## config.mk

```make
export PLATFORM = ihp-sg13g2
export DESIGN_NAME = serial_sub
export DESIGN_NICKNAME = d
export VERILOG_FILES = /design/src/rtl/serial_sub.sv
export SDC_FILE = /design/constraint.sdc
export NUM_CORES = 1
export LEC_CHECK = 0
export BUFFER_PORTS_ARGS = -buffer_cell sg13g2_buf_4
export CAP_MARGIN = 15
export CORE_MARGIN = 20
export CORE_UTILIZATION = 30
export DETAILED_ROUTE_END_ITERATION = 8
export PLACE_DENSITY_LB_ADDON = 0.08
export SLEW_MARGIN = 20
export SYNTH_ARGS = -nofsm -noshare
export SYNTH_HDL_FRONTEND = slang
export SYNTH_SLANG_ARGS = --single-unit
```

## constraint.sdc

```tcl
create_clock -name clk -period 1.3 [get_ports clk]
set_input_delay 0.13 -clock clk [delete_from_list [all_inputs] [get_ports clk]]
set_output_delay 0.13 -clock clk [all_outputs]
set_load 0.01 [all_outputs]
```

## src/rtl/serial_sub.sv

```systemverilog
// rtl/serial_sub.sv - bit-serial WIDTH-bit subtractor, LSB first, one bit per clock.
// Optional signed-overflow output ovf when SERIAL_SUB_OVF_EN is defined.
module serial_sub #(
  parameter int WIDTH = 8
) (
  input  logic             clk,
  input  logic             rst_n,
  input  logic             start,
  input  logic [WIDTH-1:0] a,
  input  logic [WIDTH-1:0] b,
  input  logic             bin,
  output logic             busy,
  output logic             done,
  output logic [WIDTH-1:0] diff,
  output logic             bout
`ifdef SERIAL_SUB_OVF_EN
  ,
  output logic             ovf
`endif
);

  localparam int CW = (WIDTH > 1) ? $clog2(WIDTH) : 1;
  localparam logic [CW-1:0] LAST = CW'(WIDTH - 1);

  typedef enum logic [1:0] {IDLE, SHIFT, DONE} state_t;

  state_t           state, state_nx;
  logic [WIDTH-1:0] sa, sb, dreg, dnext;
  logic [CW-1:0]    cnt;
  logic             br, br_nx, d, last;
`ifdef SERIAL_SUB_OVF_EN
  logic             sa_s, sb_s;
`endif

  assign last = (cnt == LAST);
  assign busy = (state == SHIFT);
  assign done = (state == DONE);

  always_ff @(posedge clk or negedge rst_n) begin
    if (!rst_n) state <= IDLE;
    else        state <= state_nx;
  end

  always_comb begin
    state_nx = state;
    case (state)
      IDLE:    if (start) state_nx = SHIFT;
      SHIFT:   if (last)  state_nx = DONE;
      DONE:    state_nx = IDLE;
      default: state_nx = IDLE;
    endcase
  end

  // Full-subtractor slice on the current LSB pair; the new result bit enters at the MSB.
  always_comb begin
    d     = sa[0] ^ sb[0] ^ br;
    br_nx = (~sa[0] & sb[0]) | (~(sa[0] ^ sb[0]) & br);
    dnext = dreg >> 1;
    dnext[WIDTH-1] = d;
  end

  always_ff @(posedge clk or negedge rst_n) begin
    if (!rst_n) begin
      sa   <= '0;
      sb   <= '0;
      dreg <= '0;
      br   <= 1'b0;
      cnt  <= '0;
      diff <= '0;
      bout <= 1'b0;
`ifdef SERIAL_SUB_OVF_EN
      sa_s <= 1'b0;
      sb_s <= 1'b0;
      ovf  <= 1'b0;
`endif
    end else begin
      case (state)
        IDLE: begin
          if (start) begin
            sa  <= a;
            sb  <= b;
            br  <= bin;
            cnt <= '0;
`ifdef SERIAL_SUB_OVF_EN
            sa_s <= a[WIDTH-1];
            sb_s <= b[WIDTH-1];
`endif
          end
        end
        SHIFT: begin
          sa   <= sa >> 1;
          sb   <= sb >> 1;
          br   <= br_nx;
          dreg <= dnext;
          cnt  <= cnt + 1'b1;
          if (last) begin
            diff <= dnext;
            bout <= br_nx;
`ifdef SERIAL_SUB_OVF_EN
            ovf  <= (sa_s != sb_s) && (dnext[WIDTH-1] != sa_s);
`endif
          end
        end
        default: ;
      endcase
    end
  end

endmodule

```

==> results of run 1 <==
[metal layers]
layer | up-vias | track usage [%] | wire, um
Metal5 | - | 0 | 0
Metal4 | 0 | 0 | 28
Metal1 | 555 | - | -
Metal2 | 456 | 8.59 | 2540
Metal3 | 2 | 6.59 | 2480
[stage by stage]
step	instances	power [mW]	area [sq um]	setup WS (ns)	hold slack, ns
finish	169	4.29	3700	0.163	0.104
global route	169	4.52	3700	0.0565	0.0841
CTS	169	4.35	3700	0.0822	0.0977
detailed placement	158	3.81	3560	0.235	0.306
global placement	158	3.80	3560	0.249	0.304
floorplan	122	3.48	3160	0.446	0.227
[worst min-delay path by stage]
stage	startpoint	to	slack (ns)	depth (start not counted)
floorplan	rst_n	bout$_DFFE_PN0P_	0.23	0
global placement	sa[3]$_DFFE_PN0P_	sa[2]$_DFFE_PN0P_	0.30	1
detailed placement	sb[7]$_DFFE_PN0P_	sb[7]$_DFFE_PN0P_	0.31	2
CTS	rst_n	cnt[0]$_DFFE_PN0P_	0.1	1
global route	rst_n	cnt[2]$_DFFE_PN0P_	0.08	1
finish	rst_n	cnt[2]$_DFFE_PN0P_	0.10	1
[report_power, final]
group          total [mW]  internal [mW]  switching, mW
combinational        1.26          0.829          0.434
sequential           2.51           2.30          0.212
clock               0.519          0.258          0.261
total                4.29           3.38          0.907
[state kept, by name, indices dropped and copies added, names as in the netlist]
| signal | count |
|---|---|
| bout | 1 |
| diff | 8 |
| br | 1 |
| sa | 8 |
| dreg | 7 |
| cnt | 3 |
| sb | 8 |
| state | 2 |
[area by class of cell]
cell class                 instances  area (sq um)
sequential                        38          1860
clock inverter                     2          10.9
fill                             622          6340
timing repair buffer              42           544
clock buffer                       9           131
inverter                           3          16.3
multi-input combinational         75          1140
[cells by family (layout without fill, tap and decap cells)]
group | count (synthesis) | count (layout) | share of synthesized area [%]
AO/OA/AOI/OAI | 10 | 10 | 3.15
multiplexers | 47 | 47 | 27.3
AND/OR/NAND/NOR | 16 | 16 | 4.65
flip-flops | 38 | 38 | 58.9
buffers and inverters | 9 | 56 | 5.11
XOR/XNOR | 2 | 2 | 0.918
[worst reg2reg max path, stage delays in order, from the launching register on]
cell	delay [ns]
dfrbpq_1	0.26
nand2b_2	0.20
buf_2	0.18
mux2_2	0.21
mux2_1	0.11
[placed cells by master (no fill, tap or decap)]
cell      instances
buf_1             8
nor2b_1           3
xnor2_1           2
buf_8             1
buf_4            39
dfrbpq_1         38
a21o_1            1
buf_2             3
nand2b_2          1
mux2_2            6
a21oi_1           2
nand2b_1          1
nor2_1            2
nand2_1           4
inv_1             5
nor3_1            1
nor2b_2           1
o21ai_1           4
mux2_1           41
a22oi_1           3
nand3_1           2
and3_1            1
[what timing repair did]
item                                    4_1_cts  5_1_grt
setup buffers                                 0        0
resized for setup                             0        1
endpoints found under the setup margin        0        1
hold buffers                                  0        0
==> out/metrics.yaml, run 1 <==
run_status:
  status: "finished, final reports clean"
cts:
  clock_latency_ns: 0.23
  numCtsBuffers: 9
  htree_levels: 3
  cts_root_buf: "buf_4"
  clock_path_buffers: 2
  cts.clk_slew.worst_paths_ns: 0.04
  cts_tree: "built"
  cts.sinks: 38
global_routing:
  globalRouteOverflowTotal: 0
  grt_pass1_vias: 1201
  antenna_found_initial: 0
  grt_pass1_wl_mm: 7.93
  grt_max_degree: 9
  grt_usage_pct: 3.74
setup_path:
  slowest_stage: "dfrbpq_1"
  crit_type: "flip-flop to output pin"
  crit_buf_inv: 3
  reg2reg_depth: 4
  path_cells: "nand2b_1, buf_2, inv_1, buf_4"
  required_ns: 1.17
  cp-start-kind: "flip-flop"
  max_stage_delay_ns: 0.24
  arrival_ns: 1.01
  timing.rr.start: "state[1]$_DFFE_PN0P_"
  rrSetupSlack_ns: 0.23
  cp_max_fo: 8
  end_kind: "output pin"
  critPathTopFamily: "buffers and inverters"
  r2r_end: "sb[4]$_DFFE_PN0P_"
  crit_end: "busy"
  worst-path-stages: 4
  crit_start: "state[1]$_DFFE_PN0P_"
sta:
  fin_skew_ns: 0.00499
  finalHoldViolCount: 0
  period_minus_slack_ns: 1.14
  worst_pin_slew_ns: 0.250
  drv_slew: 0
  fin_setup_tns_ns: 0
  fmax_ghz: 0.880
  finalSetupViolCount: 0
  slew_headroom_pct: 90.0
  drv_fanout: 0
  post-route-period-util_pct: 87.4
  rsz0062_at_grt: "no"
die:
  fp.coreArea_sq_um: 10000
  initial_core_util_pct: 31.5
  die_h_um: 143
  fp.dieW_um: 143
  tap_cells: 0
  io_pins: 31
  die-area_sq_um: 20400
  rows: 26
logic_synthesis:
  synthesis.area_sq_um: 3160
  ys.flop_type: "dfrbpq_1"
  postSynthCellCount: 122
  yosysWarnings: 1
  synth.largest_area_cell: "dfrbpq_1"
  ys_types: 21
  synth_fp_nets: 142
  yosysTopAreaCellShare_pct: 58.9
  yosys_register_bits: 38
  synth_seq_area_share_pct: 58.9
  synth_most_common_cell: "mux2_1"
  synth_area_leaders: "dfrbpq_1, mux2_1, mux2_2"
  netlist_top_cells_count: "mux2_1, dfrbpq_1, mux2_2, nand2_1, o21ai_1"
  synth.avg_cell_area_sq_um: 25.9
routing:
  route.detailed.vias_per_inst: 5.99
  route.detailed.drc: 0
  antenna_left: 0
  post_drt_wl_per_cell_um: 29.9
  vias: 1013
  first_pass_iters: 3
  drt_iter0_markers: 54
  drt_wl_total_mm: 5.05
worst_hold_path:
  hp-class: "input pin to asynchronous set/reset pin"
layout:
  layout.nets: 189
  drive_above_1_share_pct: 30.2
  diodes: 0
  final_core_util_pct: 36.9
  area_growth_syn_to_layout_pct: 17.1
placement:
  post-dp-hpwl_mm: 3.71
  routabilityCongestion: 0.483
  port_buffers: 30
pwr:
  ir_drop_v: 0.00442
  leakagePower_nw: 420
  powerDensity_nw_per_um2: 1160
job:
  maxCapViolCount: 0
(Power assumes the default switching activity.)
==> run 2: changes to the inputs <==
Settings changed: ABC_AREA set to 1.
==> run 2 against run 1 <==
  * Critical path depth increased by 1
  * Synthesized area shrank 2.9%
  * Global-route usage increased by 0.55 points
  * Total power fell by 3.4%
  * Clock power is 1% higher
  * Sequential share of layout area stayed put
  * Synthesized cell count increased by 56%
  * Largest cell class unchanged
  * Hold slack got worse by 0.028 ns
  * Count of clock-buffer cells in the layout did not move
  * Flip-flop and latch count unchanged
  * Critical endpoint unchanged
  * Highest routed layer unchanged
==> out/metrics.yaml, run 2 <==
global_routing:
  globalRouteOverflowTotal: 0  # unchanged
  grt_usage_pct: 4.29  # +0.55 points
  grt_pass1_wl_mm: 9.06  # +14%
  grt_max_degree: 9  # unchanged
  antenna_found_initial: 0  # unchanged
  grt_pass1_vias: 1431  # +19%
logic_synthesis:
  synth_compound_area_share_pct: 9.16  # +6.0 points
  synth.avg_cell_area_sq_um: 16.2  # -38%
  synthXorXnorAreaFrac_pct: 0  # -0.92 points
  ys_types: 15  # -29%
  yosysWarnings: 1  # unchanged
  synth_fp_nets: 210  # +48%
  netlist_top_cells_count: "dfrbpq_1, nor2_1, nand2_1, inv_1, nor3_1"
  yosys_register_bits: 38  # unchanged
  ys.flop_type: "dfrbpq_1"
  yosys.area_share.simple_pct: 24.0  # +19 points
  synth_area_leaders: "dfrbpq_1, nor2_1, nand2_1"
  yosysTopAreaCellShare_pct: 60.6  # +1.8 points
  synth_most_common_cell: "dfrbpq_1"
  synth_seq_area_share_pct: 60.6  # +1.8 points
  postSynthCellCount: 190  # +56%
  synth.largest_area_cell: "dfrbpq_1"
  synthMuxAreaShare_pct: 0  # -27 points
  synthesis.area_sq_um: 3070  # -2.9%
  synth_comb_area_leader: "simple AND/OR/NAND/NOR gates"
cts:
  clock_path_buffers: 2  # unchanged
  cts_hold_buffers: 0  # unchanged
  cts.sinks: 38  # unchanged
  numCtsBuffers: 9  # unchanged
  cts.clk_slew.worst_paths_ns: 0.04  # about the same
  cts_tree: "built"
  clock_latency_ns: 0.23  # about the same
  cts_setup_buffers: 0  # unchanged
  cts_root_buf: "buf_4"
  cts-resized-gates: 0  # unchanged
  htree_levels: 3  # unchanged
routing:
  drt_iter0_markers: 67  # +24%
  post_drt_wl_per_cell_um: 23.4  # -22%
  route.detailed.drc: 0  # unchanged
  route.detailed.vias_per_inst: 5.56  # -7.2%
  first_pass_iters: 4  # +1
  drt_wl_total_mm: 5.65  # +12%
  antenna_left: 0  # unchanged
  vias: 1341  # +32%
placement:
  pre_cts_slack_ns: 0.278  # +0.0425 ns
  placed_cells: 230  # +46%
  routabilityCongestion: 0.471  # -2.5%
  post-dp-hpwl_mm: 4.29  # +16%
  port_buffers: 30  # unchanged
  dpl-instance-area_sq_um: 3560  # about the same
setup_path:
  cp_max_fo: 8  # unchanged
  crit_type: "flip-flop to output pin"
  required_ns: 1.17  # about the same
  cp-start-kind: "flip-flop"
  end_kind: "output pin"
  arrival_ns: 0.97  # -0.04 ns
sta:
  fin_setup_tns_ns: 0  # unchanged
  fin_skew_ns: 0.00187  # -0.00312 ns
  slew_headroom_pct: 90.9  # +0.85 points
  worst_pin_slew_ns: 0.228  # -0.0213 ns
  finalSetupViolCount: 0  # unchanged
  holdWs_ns: 0.0759  # -0.0283 ns
  drv_fanout: 0  # unchanged
  rsz0062_at_grt: "no"
  fin_ws_ns: 0.196  # +0.0327 ns
  fmax_ghz: 0.906  # +3.0%
  drv_slew: 0  # unchanged
  finalHoldViolCount: 0  # unchanged
  period_minus_slack_ns: 1.10  # -0.0327 ns
  post-route-period-util_pct: 84.9  # -2.5 points
pwr:
  leakagePower_nw: 402  # -4.4%
  finalPower_mw: 4.14  # -3.4%
  ir_drop_v: 0.00689  # +56%
  powerDensity_nw_per_um2: 1120  # -3.4%
layout:
  stdcell_count: 241  # +43%
  layout_commonest_cell: "buf_4"
  regArea_sq_um: 1860  # unchanged
  area_growth_syn_to_layout_pct: 20.6
  diodes: 0  # unchanged
  layout_common_cells: "buf_4, dfrbpq_1, nor2_1, nand2_1, inv_1"
  final_core_util_pct: 37.4  # +0.53 points
  layout.nets: 261  # +38%
  nFillCells: 656  # +5.5%
  top_regs: "diff: 8 flops, sa: 8 flops, sb: 8 flops"
  multi_input_area_sq_um: 1020  # -11%
  final_area_sq_um: 3700  # unchanged
  drive_above_1_share_pct: 20.3  # -9.8 points
job:
  maxCapViolCount: 0  # unchanged
die:
  fp.coreArea_sq_um: 9910  # -1.4%
  fp.dieW_um: 141  # -1.1%
  io_pins: 31  # unchanged
  die_h_um: 141  # -1.1%
  die-area_sq_um: 19900  # -2.1%
  tap_cells: 0  # unchanged
  rows: 26  # unchanged
  initial_core_util_pct: 31.0  # -0.48 points
run_status:
  status: "finished, final reports clean"
worst_hold_path:
  hp-class: "input pin to flip-flop"
[run 2: cell types whose count changed after synthesis, moves of 3 or more]
cell / previous run / this run
a21oi_1: 2 / 15
a22oi_1: 3 / 0
buf_1: 0 / 3
buf_2: 0 / 3
inv_1: 3 / 19
mux2_1: 41 / 0
mux2_2: 6 / 0
nand2_1: 4 / 33
nand2_2: 0 / 4
nor2_1: 2 / 34
nor3_1: 1 / 18
o21ai_1: 4 / 16
[run 2: layout make-up]
type / count / share of cell area, %
sequential: 38 / 50.3
inverter: 21 / 3.18
multi-input combinational: 124 / 27.5
timing repair buffer: 47 / 15.2
clock inverter: 2 / 0.294
clock buffer: 9 / 3.53
[run 2: logic make-up after synthesis]
logic type	Yosys count
buf+inv	28
compound gates	31
flops	38
simple gates	93
[run 2: metal layers]
metal	vias to the layer above	global-route usage, %	wire length, um
Metal1	738	-	-
Metal2	599	10.8	3050
Metal3	4	6.87	2580
Metal4	0	0	10
Metal5	-	0	0
[run 2: worst paths after layout]
path / cells after the start / slack (ns) / start / end
max: 5 / 0.20 / state[1]$_DFFE_PN0P_ / busy
min: 3 / 0.08 / a[7] / sa[7]$_DFFE_PN0P_
max reg2reg: 7 / 0.27 / state[1]$_DFFE_PN0P_ / diff[6]$_DFFE_PN0P_
min reg2reg: 2 / 0.29 / dreg[2]$_DFFE_PN0P_ / dreg[2]$_DFFE_PN0P_
max in group asynchronous: 2 / 0.89 / rst_n / sa[1]$_DFFE_PN0P_
min in group asynchronous: 1 / 0.12 / rst_n / state[0]$_DFFE_PN0P_
[run 2: report_power, final]
group | internal [mW] | total [mW] | switching [mW]
Sequential | 2.31 | 2.49 | 0.171
Combinational | 0.488 | 1.13 | 0.645
Clock | 0.258 | 0.526 | 0.267
Total | 3.06 | 4.14 | 1.08
[run 2: critical path: stages, from the launching register on]
cell	delay, ns
dfrbpq_1	0.18
inv_2	0.05
nand2_2	0.12
inv_2	0.08
buf_1	0.18
buf_4	0.15
